`config.mk`:
```
export PLATFORM = ihp-sg13g2
export DESIGN_NAME = hci_parity_fault_collector
export DESIGN_NICKNAME = d
export VERILOG_FILES = /design/src/rtl/hci_parity_fault_collector.sv
export SDC_FILE = /design/constraint.sdc
export NUM_CORES = 1
export LEC_CHECK = 0
export BUFFER_PORTS_ARGS = -buffer_cell sg13g2_buf_1
export CORE_UTILIZATION = 35
export CTS_CLUSTER_DIAMETER = 100
export DETAILED_ROUTE_END_ITERATION = 10
export GPL_TIMING_DRIVEN = 0
export HOLD_SLACK_MARGIN = 0.08
export PLACE_DENSITY_LB_ADDON = 0.15
export RECOVER_POWER = 25
export SLEW_MARGIN = 20
export SYNTH_ARGS = -nofsm -noshare
export SYNTH_HDL_FRONTEND = slang
export SYNTH_HIERARCHICAL = 1
export SYNTH_SLANG_ARGS = --single-unit
```
`constraint.sdc`:
```
create_clock -name clk_i -period 1.1 [get_ports clk_i]
set_input_delay 0.11 -clock clk_i [delete_from_list [all_inputs] [get_ports clk_i]]
set_output_delay 0.11 -clock clk_i [all_outputs]
set_load 0.02 [all_outputs]
```
`src/rtl/hci_parity_fault_collector.sv`:
```
// hci_parity_fault_collector
//   Collects the registered fault pulses of the HCI parity sinks. It keeps a
//   sticky flag and a saturating event counter per sink, a saturating total,
//   and the index of the first sink that faulted. It raises an interrupt on
//   the first fault and an escalation flag once the total reaches
//   ESC_THRESHOLD. clear_i acknowledges and wipes all status.
//
// Ports
//   clk_i, rst_ni   clock, async active-low reset
//   fault_i         per-sink fault pulse (bit i = sink i)
//   mask_i          per-sink, per-cycle ignore
//   clear_i         single-cycle acknowledge
//   irq_o           level interrupt (FAULT or ESCALATED)
//   escalate_o      level escalation (ESCALATED)
//   sticky_o        per-sink sticky fault flags
//   first_valid_o   first_idx_o is valid
//   first_idx_o     lowest faulting index of the first faulting cycle
//   total_cnt_o     saturating total of unmasked fault events
//   sink_cnt_o      per-sink saturating counters, sink i at [i*CNT_W +: CNT_W]

// Per-sink slice: sticky flag plus saturating event counter.
module hci_parity_fault_collector_sink #(
  parameter int CNT_W = 8
) (
  input  logic             clk_i,
  input  logic             rst_ni,
  input  logic             clear_i,
  input  logic             fault_i,   // already masked
  output logic             sticky_o,
  output logic [CNT_W-1:0] cnt_o
);
  logic             sticky_nxt;
  logic [CNT_W-1:0] cnt_nxt;

  // Clear acts first, then this cycle's fault lands on the cleared value.
  always_comb begin
    sticky_nxt = (clear_i ? 1'b0 : sticky_o) | fault_i;
    cnt_nxt    = clear_i ? '0 : cnt_o;
    if (fault_i && (cnt_nxt != '1)) cnt_nxt = cnt_nxt + 1'b1;
  end

  always_ff @(posedge clk_i or negedge rst_ni) begin
    if (!rst_ni) begin
      sticky_o <= 1'b0;
      cnt_o    <= '0;
    end else begin
      sticky_o <= sticky_nxt;
      cnt_o    <= cnt_nxt;
    end
  end
endmodule

module hci_parity_fault_collector #(
  parameter int N_SINKS       = 4,
  parameter int CNT_W         = 8,
  parameter int ESC_THRESHOLD = 4,
  parameter int IDX_W         = (N_SINKS > 1) ? $clog2(N_SINKS) : 1
) (
  input  logic                     clk_i,
  input  logic                     rst_ni,
  input  logic [N_SINKS-1:0]       fault_i,
  input  logic [N_SINKS-1:0]       mask_i,
  input  logic                     clear_i,
  output logic                     irq_o,
  output logic                     escalate_o,
  output logic [N_SINKS-1:0]       sticky_o,
  output logic                     first_valid_o,
  output logic [IDX_W-1:0]         first_idx_o,
  output logic [CNT_W-1:0]         total_cnt_o,
  output logic [N_SINKS*CNT_W-1:0] sink_cnt_o
);
  localparam int PC_W  = $clog2(N_SINKS + 1);
  localparam int SUM_W = ((CNT_W > PC_W) ? CNT_W : PC_W) + 1;
  localparam logic [SUM_W-1:0] CNT_MAX = SUM_W'({CNT_W{1'b1}});
  localparam logic [CNT_W-1:0] THR     = CNT_W'(ESC_THRESHOLD);

  typedef enum logic [1:0] {IDLE, FAULT, ESCALATED} state_e;

  state_e                          state_q, state_base, state_nxt;
  logic [N_SINKS-1:0]              f;
  logic [N_SINKS-1:0][CNT_W-1:0]   sink_cnt;
  logic [PC_W-1:0]                 pc;
  logic [SUM_W-1:0]                sum;
  logic [CNT_W-1:0]                total_nxt;
  logic [IDX_W-1:0]                low_idx, first_idx_nxt;
  logic                            first_valid_nxt;

  assign f          = fault_i & ~mask_i;
  assign sink_cnt_o = sink_cnt;

  for (genvar i = 0; i < N_SINKS; i++) begin : g_sink
    hci_parity_fault_collector_sink #(.CNT_W(CNT_W)) u_sink (
      .clk_i    (clk_i),
      .rst_ni   (rst_ni),
      .clear_i  (clear_i),
      .fault_i  (f[i]),
      .sticky_o (sticky_o[i]),
      .cnt_o    (sink_cnt[i])
    );
  end

  // Popcount and lowest set index of the effective fault vector.
  always_comb begin
    pc      = '0;
    low_idx = '0;
    for (int i = 0; i < N_SINKS; i++) pc = pc + PC_W'(f[i]);
    for (int i = N_SINKS - 1; i >= 0; i--) if (f[i]) low_idx = IDX_W'(i);
  end

  // Total: clear first, then add; clamp instead of wrapping.
  always_comb begin
    sum       = SUM_W'(clear_i ? '0 : total_cnt_o) + SUM_W'(pc);
    total_nxt = (sum > CNT_MAX) ? '1 : sum[CNT_W-1:0];
  end

  // First capture only when nothing is held after this cycle's clear.
  always_comb begin
    first_valid_nxt = clear_i ? 1'b0 : first_valid_o;
    first_idx_nxt   = clear_i ? '0   : first_idx_o;
    if (!first_valid_nxt && (f != '0)) begin
      first_valid_nxt = 1'b1;
      first_idx_nxt   = low_idx;
    end
  end

  // Next state from the post-clear state, so clear+fault lands in FAULT or
  // straight in ESCALATED. In IDLE the post-clear total is 0, so comparing
  // total_nxt there is the popcount-alone check.
  always_comb begin
    state_base = clear_i ? IDLE : state_q;
    state_nxt  = state_base;
    unique case (state_base)
      IDLE:      if (f != '0) state_nxt = (total_nxt >= THR) ? ESCALATED : FAULT;
      FAULT:     if (total_nxt >= THR) state_nxt = ESCALATED;
      ESCALATED: state_nxt = ESCALATED;
      default:   state_nxt = IDLE;
    endcase
  end

  always_ff @(posedge clk_i or negedge rst_ni) begin
    if (!rst_ni) begin
      state_q       <= IDLE;
      irq_o         <= 1'b0;
      escalate_o    <= 1'b0;
      total_cnt_o   <= '0;
      first_valid_o <= 1'b0;
      first_idx_o   <= '0;
    end else begin
      state_q       <= state_nxt;
      irq_o         <= (state_nxt != IDLE);
      escalate_o    <= (state_nxt == ESCALATED);
      total_cnt_o   <= total_nxt;
      first_valid_o <= first_valid_nxt;
      first_idx_o   <= first_idx_nxt;
    end
  end
endmodule

```
==> impl_metrics.env, run 1 <==
export IMPL_dpl_worst_slack_ns=-0.543
export IMPL_firstDrtPassIters=4
export IMPL_io_pins=60
export IMPL_drv_slew=0
export IMPL_multi_input_area_um2=2190
export IMPL_outcome="finished, violations left"
export IMPL_fp_row_count=30
export IMPL_clk_latency_ns=0.23
export IMPL_synth_comb_area_leader="simple AND/OR/NAND/NOR gates"
export IMPL_cp_data_arrival_time_ns=1.28
export IMPL_ys_warn_count=7
export IMPL_crit_fanout=8
export IMPL_avgSynthCellArea_um2=16.9
export IMPL_wirelength_metal2_um=5520
export IMPL_hold_depth=3
export IMPL_syn_inst=284
export IMPL_clkSinkCount=50
export IMPL_finalCritPeriodShare_pct=106
export IMPL_synth_compound_area_share_pct=15.8
export IMPL_overflow=0
export IMPL_start_util_pct=36.2
export IMPL_maxSlewHeadroom_pct=87.3
export IMPL_ys_flop_type="dfrbpq_1"
export IMPL_holdCritPathClass="in -> reg"
export IMPL_synthesis_nets=295
export IMPL_htree_levels=3
export IMPL_grt_pass1_vias=2470
export IMPL_gp_congestion=0.488
export IMPL_muxShareOfSynthArea_pct=0.379
export IMPL_track_usage_pct=6.06
export IMPL_ir_worst_vdd_uv=9240
export IMPL_reg2regPathDepth=7
export IMPL_cap_violations=0
export IMPL_grt_pass1_wl_um=16500
export IMPL_rsz0062_at_grt="yes"
export IMPL_final_antenna_net_count=0
export IMPL_cts_buffer_depth=2
export IMPL_drcViolationCount=0
export IMPL_period_minus_slack_ns=1.17
export IMPL_drv_fanout=0
export IMPL_synthToLayoutAreaGrowth_pct=17.5
export IMPL_chipHeight_um=152
export IMPL_cts_tree="built"
export IMPL_reg2reg_from="total_cnt_o[0]"
export IMPL_reg2reg_slack_ns=-0.06
export IMPL_drt_wl_total_um=10100
export IMPL_wl_metal3_um=4460
export IMPL_antenna_cells=0
export IMPL_worst_path_max_delay_cell="a21oi_2"
export IMPL_seq_area_frac_synth_pct=51.1
export IMPL_r2r_end="total_cnt_o[2]"
export IMPL_synth_simple_gate_area_share_pct=25.7
export IMPL_drive_above_1_share_pct=9.56
export IMPL_layout_nets=394
export IMPL_cp_required_ns=1.21
export IMPL_setup_viol=9
export IMPL_clock_skew_ns=0.00778
export IMPL_fp_dieW_um=152
export IMPL_dr_total_vias=2389
export IMPL_core_um2=13200
export IMPL_fillers=847
export IMPL_grt_max_degree=9
export IMPL_nWellTaps=0
export IMPL_drt_initial_drc_count=160
export IMPL_ys_ff_latch=50
export IMPL_antenna_found_initial=0
export IMPL_finalWorstSetupSlack_ns=-0.0714
export IMPL_failed_checks="negative setup slack"
export IMPL_power_density_nw_per_um2=690
export IMPL_clkTransAtPathRegs_ns=0.05
export IMPL_p_leak_uw=0.492
export IMPL_setup_tns_final_ns=-0.456
export IMPL_synth_xor_area_share_pct=3.33
export IMPL_final_cell_mix="buf_1, dfrbpq_1, a21oi_1, inv_1, o21ai_1"
export IMPL_startpoint_type="input pin"
export IMPL_numCtsBuffers=9
export IMPL_wl_metal4_um=119
export IMPL_crit_type="in -> reg"
export IMPL_postCtsHoldBufs=0
export IMPL_holdPathEnd="g_sink[2].u_sink/cnt_o[1]"
export IMPL_viasPerCell=6.17
export IMPL_hold_violations=0
export IMPL_regArea_um2=2450
export IMPL_slowest_delay_ns=0.16
export IMPL_portBuffers=59
export IMPL_wl_per_cell_um=26.1
export IMPL_crit_path_end_kind="register"
export IMPL_synth_cell_type_count=31
export IMPL_dieArea_um2=23100
export IMPL_dpl_hpwl_um=7540
export IMPL_worstHoldStart="clear_i"
export IMPL_netlist_area_um2=4790
export IMPL_tightest_slew_ns=0.320
export IMPL_fmax_mhz=854
export IMPL_path_cells="buf_2 > buf_4 > buf_2 > inv_2 > nand3_1 > nor2_1 > o21ai_1 > a21oi_2 > nand3b_1 > buf_4 > o21ai_1"
export IMPL_final_common_cell="buf_1"
export IMPL_clockRootBuffer="buf_4"
==> synthesized netlist by cell type (9+ instances only) <==
master    instances  area, um2
and2_1            9       81.6
nand3_1          17        154
a21oi_1          46        417
nor3_1           16        145
nor2_1           10       72.6
and3_1           18        229
nand2_1          15        109
o21ai_1          19        172
inv_1            15       81.6
and4_1            9        131
dfrbpq_1         50       2450
xnor2_1          11        160
==> critical path, delay by kind of cell <==
kind,cells,cell delay [ns]
AO/OA/AOI/OAI,3,0.28
buffers and inverters,5,0.52
AND/OR/NAND/NOR,3,0.37
==> per-layer routing <==
layer / share of wire [%] / GRT usage [%] / vias to the layer above
Metal1: - / - / 1265
Metal3: 44 / 9.42 / 25
Metal4: 1.2 / 0 / 0
Metal2: 55 / 15.6 / 1099
Metal5: 0 / 0 / -
==> report_power, final <==
group / internal, uW / switching, uW
sequential: 2600 / 70.9
combinational: 193 / 293
clock: 318 / 412
==> through the flow <==
step | instances | total power (uW) | utilization, % | area [um2] | hold slack [ns]
2_1_floorplan | 284 | 2980 | - | 4790 | 0.163
5_1_grt | 387 | 4050 | 42.6 | 5630 | 0.145
3_3_place_gp | 343 | 3150 | 39.5 | 5220 | 0.297
4_1_cts | 387 | 3920 | 42.6 | 5640 | 0.134
6_report | 387 | 3880 | 42.6 | 5630 | 0.141
3_5_place_dp | 364 | 3170 | 40.6 | 5370 | 0.299
==> worst max path at each step <==
stage | from | to | cells past startpoint
after floorplan | mask_i[1] | state_q[1] | 8
after global placement | clear_i | total_cnt_o[2] | 9
after detailed placement | clear_i | total_cnt_o[2] | 11
after CTS | mask_i[1] | total_cnt_o[2] | 12
after global routing | total_cnt_o[1] | total_cnt_o[2] | 7
final | clear_i | total_cnt_o[2] | 11
==> what timing repair did <==
action | CTS | global route
gates resized for setup | 10 | 2
setup endpoints to repair | 10 | 10
pin swaps | 6 | 6
setup buffers | 9 | 1
==> cell type report <==
| cell class | instances | area share (%) |
|---|---|---|
| Sequential cell | 50 | 43.5 |
| Multi-Input combinational cell | 211 | 38.8 |
| Timing Repair Buffer | 88 | 11.6 |
| Clock buffer | 9 | 2.32 |
| Inverter | 17 | 1.87 |
| Buffer | 6 | 1.32 |
| Clock inverter | 6 | 0.580 |
==> kinds of logic (layout without fill, tap and decap cells) <==
group	after synthesis	in the layout
flip-flops	50	50
multiplexers	1	1
AND/OR/NAND/NOR	121	121
XOR/XNOR	11	11
buffers and inverters	23	126
AO/OA/AOI/OAI	78	78
==> registers in the layout, indices dropped and copies added, names as in the netlist <==
| signal | flops |
|---|---|
| g_sink.u_sink/cnt_o | 32 |
| total_cnt_o | 8 |
| g_sink.u_sink/sticky_o | 4 |
| first_idx_o | 2 |
| state_q | 2 |
| first_valid_o | 1 |
| irq_o | 1 |
Power figures use the tool's default switching activity.
==> run 2: changes to the inputs <==
--- a/config.mk
+++ b/config.mk
@@ -10,11 +10,10 @@
 export CTS_CLUSTER_DIAMETER = 100
 export DETAILED_ROUTE_END_ITERATION = 10
 export GPL_TIMING_DRIVEN = 0
-export HOLD_SLACK_MARGIN = 0.08
+export HOLD_SLACK_MARGIN = 0.15
 export PLACE_DENSITY_LB_ADDON = 0.15
 export RECOVER_POWER = 25
 export SLEW_MARGIN = 20
 export SYNTH_ARGS = -nofsm -noshare
 export SYNTH_HDL_FRONTEND = slang
-export SYNTH_HIERARCHICAL = 1
 export SYNTH_SLANG_ARGS = --single-unit
==> impl_metrics.env, run 2 <==
export IMPL_synth_cell_type_count=31
export IMPL_core_um2=13100
export IMPL_dpl_hpwl_um=7680
export IMPL_maxSlewHeadroom_pct=86.6
export IMPL_largest_reg_flops=32
export IMPL_ys_ff_latch=50
export IMPL_wl_metal3_um=4850
export IMPL_cp_required_ns=1.21
export IMPL_hold_violations=0
export IMPL_cp_data_arrival_time_ns=1.32
export IMPL_fmax_mhz=821
export IMPL_cts_buffer_depth=2
export IMPL_htree_levels=3
export IMPL_gp_congestion=0.509
export IMPL_outcome="finished, violations left"
export IMPL_p_leak_uw=0.465
export IMPL_netlist_area_um2=4740
export IMPL_clkSinkCount=50
export IMPL_portBuffers=59
export IMPL_drcViolationCount=0
export IMPL_finalWorstSetupSlack_ns=-0.118
export IMPL_clk_latency_ns=0.23
export IMPL_clock_skew_ns=0.00481
export IMPL_wl_metal4_um=387
export IMPL_antenna_cells=0
export IMPL_wl_per_cell_um=25.4
export IMPL_period_minus_slack_ns=1.22
export IMPL_ys_flop_type="dfrbpq_1"
export IMPL_crit_type="reg -> reg"
export IMPL_numCtsBuffers=9
export IMPL_clkTransAtPathRegs_ns=0.05
export IMPL_antenna_found_initial=0
export IMPL_postCtsHoldBufs=0
export IMPL_grtUsagemetal4_pct=0.0591
export IMPL_tightest_slew_ns=0.335
export IMPL_crit_path_end_kind="register"
export IMPL_ys_warn_count=1
export IMPL_drive_above_1_share_pct=13.9
export IMPL_synth_most_common_cell="dfrbpq_1"
export IMPL_registers_top_by_ff_count="g_sink.u_sink.cnt_o"
export IMPL_synthesis_nets=299
export IMPL_dpl_worst_slack_ns=-0.476
export IMPL_finalCritPeriodShare_pct=111
export IMPL_track_usage_pct=6.32
export IMPL_synthTopCellsByCount="dfrbpq_1, nor2_1, nand2_1"
export IMPL_chipHeight_um=151
export IMPL_grt_max_degree=9
export IMPL_rsz0062_at_grt="yes"
export IMPL_final_common_cell="buf_1"
export IMPL_seq_area_frac_synth_pct=51.7
export IMPL_fp_row_count=30
export IMPL_drv_slew=0
export IMPL_overflow=0
export IMPL_holdCritPathClass="in -> reg"
export IMPL_yosysTopAreaCell="dfrbpq_1"
export IMPL_drv_fanout=0
export IMPL_start_util_pct=36.1
export IMPL_synthToLayoutAreaGrowth_pct=27.3
export IMPL_wirelength_metal2_um=5710
export IMPL_grt_use_metal3_pct=10.2
export IMPL_reg_top3="g_sink.u_sink.cnt_o x32, total_cnt_o x8, g_sink.u_sink.sticky_o x4"
export IMPL_final_cell_mix="buf_1, dfrbpq_1, nor2_1, nand2_1, xnor2_1"
export IMPL_io_pins=60
export IMPL_fp_dieW_um=151
export IMPL_nWellTaps=0
export IMPL_cap_violations=0
export IMPL_crit_fanout=3
export IMPL_ir_worst_vdd_uv=8760
export IMPL_syn_inst=288
export IMPL_drt_initial_drc_count=203
export IMPL_final_antenna_net_count=0
export IMPL_fin_util_pct=46.0
export IMPL_grt_pass1_vias=2519
export IMPL_avgSynthCellArea_um2=16.4
export IMPL_dieArea_um2=22900
export IMPL_grt_pass1_wl_um=16600
export IMPL_failed_checks="negative setup slack"
export IMPL_power_density_nw_per_um2=645
export IMPL_drt_wl_total_um=11000
export IMPL_synthTopCellsByArea="dfrbpq_1, xnor2_1, nor2_1, nand2_1, nand3_1"
export IMPL_netlist_area_leader_share_pct=51.7
export IMPL_viasPerCell=5.87
export IMPL_dr_total_vias=2528
export IMPL_clockRootBuffer="buf_4"
export IMPL_layout_nets=437
export IMPL_setup_viol=10
export IMPL_cts_tree="built"
export IMPL_globalRoutemetal2Util_pct=15.6
export IMPL_startpoint_type="register"
export IMPL_firstDrtPassIters=4
export IMPL_grt_busiest_layer="Metal2"
## run 2: cells by family (layout without fill, tap and decap cells)
kind of cell / Yosys count / in the layout / synth area share (%)
DFF: 50 / 50 / 51.7
xor gates and xnor gates: 26 / 26 / 7.97
AOI/OAI and AO/OA: 44 / 44 / 9.23
buffers and inverters: 25 / 168 / 4.10
and+or+nand+nor: 143 / 143 / 27.0
## run 2: layout make-up
class / instances / area, um2
timing repair buffer: 128 / 1010
buffer: 12 / 120
multi-input combinational: 213 / 2190
fill: 827 / 7090
inverter: 12 / 67.1
clock inverter: 6 / 32.7
sequential: 50 / 2470
clock buffer: 10 / 138
## run 2: per-stage QoR
| stage | TNS, ns | hold WS (ns) | power, uW | cells | cell area, um2 |
|---|---|---|---|---|---|
| 3_3_place_gp | -31.20 | 0.293 | 3060 | 347 | 5190 |
| 2_1_floorplan | -0.0607 | 0.207 | 2910 | 288 | 4760 |
| 6_report | -0.780 | 0.159 | 3890 | 431 | 6030 |
| 3_5_place_dp | -14.07 | 0.295 | 3070 | 364 | 5310 |
| 4_1_cts | -0.565 | 0.152 | 3880 | 413 | 5810 |
| 5_1_grt | -1.99 | 0.158 | 4040 | 431 | 6030 |
## run 2: report_power, final
group / switching [uW] / internal [uW] / total [uW]
clock network: 419 / 329 / 748
registers: 49.0 / 2570 / 2620
logic: 298 / 224 / 522
## run 2: per-layer routing
layer / vias up / part of all wire [%]
Metal1: 1303 / -
Metal2: 1163 / 52
Metal3: 62 / 44
Metal4: 0 / 3.5
Metal5: - / 0
## run 2: path summary, 6_finish.rpt
path                                           start                        end  slack [ns]  depth (start not counted)
setup / recovery                      total_cnt_o[0]             total_cnt_o[6]       -0.12                          7
hold / removal                             mask_i[0]  g_sink[0].u_sink.sticky_o        0.16                          3
setup reg to reg                      total_cnt_o[0]             total_cnt_o[6]       -0.12                          7
hold reg to reg            g_sink[0].u_sink.cnt_o[7]  g_sink[0].u_sink.cnt_o[7]        0.31                          2
max in group asynchronous                     rst_ni  g_sink[0].u_sink.cnt_o[5]        0.39                          4
min in group asynchronous                     rst_ni             total_cnt_o[3]        0.36                          3
## run 2: timing repair
item,in CTS,in global routing
pin swaps,18,22
resized for setup,13,22
setup buffers,37,21
endpoints found under the setup margin,30,31
## run 2: critical path: stages, from the launching register on
cell      delay [ns]
dfrbpq_2        0.20
nor2b_1         0.19
o21ai_1         0.14
a22oi_1         0.17
buf_8           0.12
buf_8           0.07
nand4_1         0.09
a22oi_1         0.11
==> run 3: changes to the inputs <==
--- a/config.mk
+++ b/config.mk
@@ -11,6 +11,7 @@
 export DETAILED_ROUTE_END_ITERATION = 10
 export GPL_TIMING_DRIVEN = 0
 export HOLD_SLACK_MARGIN = 0.15
+export MAX_ROUTING_LAYER = Metal4
 export PLACE_DENSITY_LB_ADDON = 0.15
 export RECOVER_POWER = 25
 export SLEW_MARGIN = 20
==> impl_metrics.env, run 3 (synthesized netlist as in run 2, its figures left out) <==
export IMPL_outcome="finished, violations left"
export IMPL_failed_checks="negative setup slack"
export IMPL_postCtsHoldBufs=0
export IMPL_io_pins=60
export IMPL_fp_row_count=30
export IMPL_final_cell_mix="buf_1, dfrbpq_1, nor2_1, nand2_1, xnor2_1"
export IMPL_gp_congestion=0.631
export IMPL_power_density_nw_per_um2=645
export IMPL_drt_initial_drc_count=196
export IMPL_reg_top3="g_sink.u_sink.cnt_o x32, total_cnt_o x8, g_sink.u_sink.sticky_o x4"
export IMPL_setup_tns_final_ns=-0.792
export IMPL_dieArea_um2=22900
export IMPL_slowest_delay_ns=0.20
export IMPL_stdcell_area_um2=6030
export IMPL_drv_fanout=0
export IMPL_clkTransAtPathRegs_ns=0.05
export IMPL_crit_path_end_kind="register"
export IMPL_crit_type="reg -> reg"
export IMPL_track_usage_pct=8.79
export IMPL_grt_pass1_wl_um=16600
export IMPL_rsz0062_at_grt="yes"
export IMPL_drt_wl_total_um=10900
export IMPL_fp_dieW_um=151
export IMPL_period_minus_slack_ns=1.22
export IMPL_setup_viol=10
export IMPL_p_int_uw=3120
export IMPL_cts_buffer_depth=2
export IMPL_fillers=827
export IMPL_final_common_cell="buf_1"
export IMPL_finalCritPeriodShare_pct=111
export IMPL_critPathLaunch="total_cnt_o[0]"
export IMPL_grt_max_degree=9
export IMPL_reg2reg_from="total_cnt_o[0]"
export IMPL_clk_latency_ns=0.24
export IMPL_dpl_instance_area_um2=5310
export IMPL_clock_skew_ns=0.00484
export IMPL_registers_top_by_ff_count="g_sink.u_sink.cnt_o"
export IMPL_firstDrtPassIters=4
export IMPL_viasPerCell=5.84
export IMPL_hold_violations=0
export IMPL_startpoint_type="register"
export IMPL_dpl_hpwl_um=7680
export IMPL_finalWorstSetupSlack_ns=-0.121
export IMPL_crit_fanout=3
export IMPL_chipHeight_um=151
export IMPL_core_um2=13100
export IMPL_overflow=0
export IMPL_largest_reg_flops=32
export IMPL_holdCritPathClass="in -> reg"
export IMPL_tightest_slew_ns=0.360
export IMPL_cts_tree="built"
export IMPL_htree_levels=3
export IMPL_wl_per_cell_um=25.4
export IMPL_antenna_cells=0
export IMPL_worstHoldStart="mask_i[0]"
export IMPL_dr_total_vias=2519
export IMPL_clockRootBuffer="buf_4"
export IMPL_drcViolationCount=0
export IMPL_cap_violations=0
export IMPL_power_switching_share_pct=19.6
export IMPL_grt_pass1_vias=2538
export IMPL_seqPwrFrac_pct=67.5
export IMPL_cp_data_arrival_time_ns=1.33
export IMPL_layout_nets=437
export IMPL_path_cells="nor2b_1 > o21ai_1 > a22oi_1 > buf_8 > buf_8 > nand4_1 > a22oi_1"
export IMPL_fmax_mhz=819
export IMPL_synthToLayoutAreaGrowth_pct=27.3
export IMPL_p_leak_uw=0.465
export IMPL_portBuffers=59
export IMPL_maxSlewHeadroom_pct=85.7
export IMPL_nWellTaps=0
export IMPL_worst_path_max_delay_cell="dfrbpq_2"
export IMPL_final_antenna_net_count=0
export IMPL_numCtsBuffers=9
export IMPL_drive_above_1_share_pct=13.9
export IMPL_clock_power_share_pct=19.1
export IMPL_start_util_pct=36.1
export IMPL_power_switching_uw=762
export IMPL_clkSinkCount=50
export IMPL_antenna_found_initial=0
export IMPL_whs_ns=0.158
export IMPL_drv_slew=0
export IMPL_ir_worst_vdd_uv=8850
export IMPL_cp_required_ns=1.21
export IMPL_pwr_share_comb_pct=13.4
## run 3: cell counts in the layout (fill, tap and decap cells not counted)
Identical to the previous run, type by type.
## run 3: path summary, 6_finish.rpt
path / to / slack (ns) / cells after the start
worst max-delay path: total_cnt_o[6] / -0.12 / 7
worst min-delay path: g_sink[0].u_sink.sticky_o / 0.16 / 3
worst max register to register: total_cnt_o[6] / -0.12 / 7
worst min register to register: first_idx_o[1] / 0.31 / 2
max in group asynchronous: g_sink[0].u_sink.cnt_o[5] / 0.38 / 4
min in group asynchronous: total_cnt_o[3] / 0.35 / 3
## run 3: power by group through the flow
stage	Combinational, uW	Clock [uW]	Sequential, uW
floorplan	220	0	2690
global placement	404	0	2660
detailed placement	422	0	2650
CTS	494	771	2610
global route	579	838	2620
finish	521	744	2620
## run 3: worst max-delay path: cells and delay by family (launching register included)
kind,cells,cell delay (ns)
compound gates,3,0.42
simple gates,2,0.28
flops,1,0.20
buf+inv,2,0.19
## run 3: cell type report
cell class / instances / area, um2 / share of cell area (%)
sequential: 50 / 2470 / 41.0
multi-input combinational: 213 / 2190 / 36.4
timing repair buffer: 128 / 1010 / 16.7
clock buffer: 10 / 138 / 2.29
buffer: 12 / 120 / 1.99
inverter: 12 / 67.1 / 1.11
clock inverter: 6 / 32.7 / 0.542
## run 3: routing by layer
layer	vias up	track usage (%)	wire, um	part of all wire (%)
Metal1	1302	-	-	-
Metal4	0	0.0394	387	3.5
Metal5	-	-	0	0
Metal3	58	10.2	4840	44
Metal2	1159	15.7	5700	52
## run 3: metrics by stage
step	total power (uW)	util, %	worst slack (ns)	cells
final	3890	46.0	-0.121	431
after global routing	4040	46.0	-0.184	431
after CTS	3880	44.3	-0.0946	413
after detailed placement	3070	40.5	-0.476	364
after global placement	3060	39.6	-0.563	347
after floorplan	2910	-	-0.0312	288
## run 3: timing repair
action | in CTS | in global routing
endpoints found under the setup margin | 30 | 31
resized for setup | 13 | 22
setup buffers | 37 | 21
pin swaps | 18 | 22
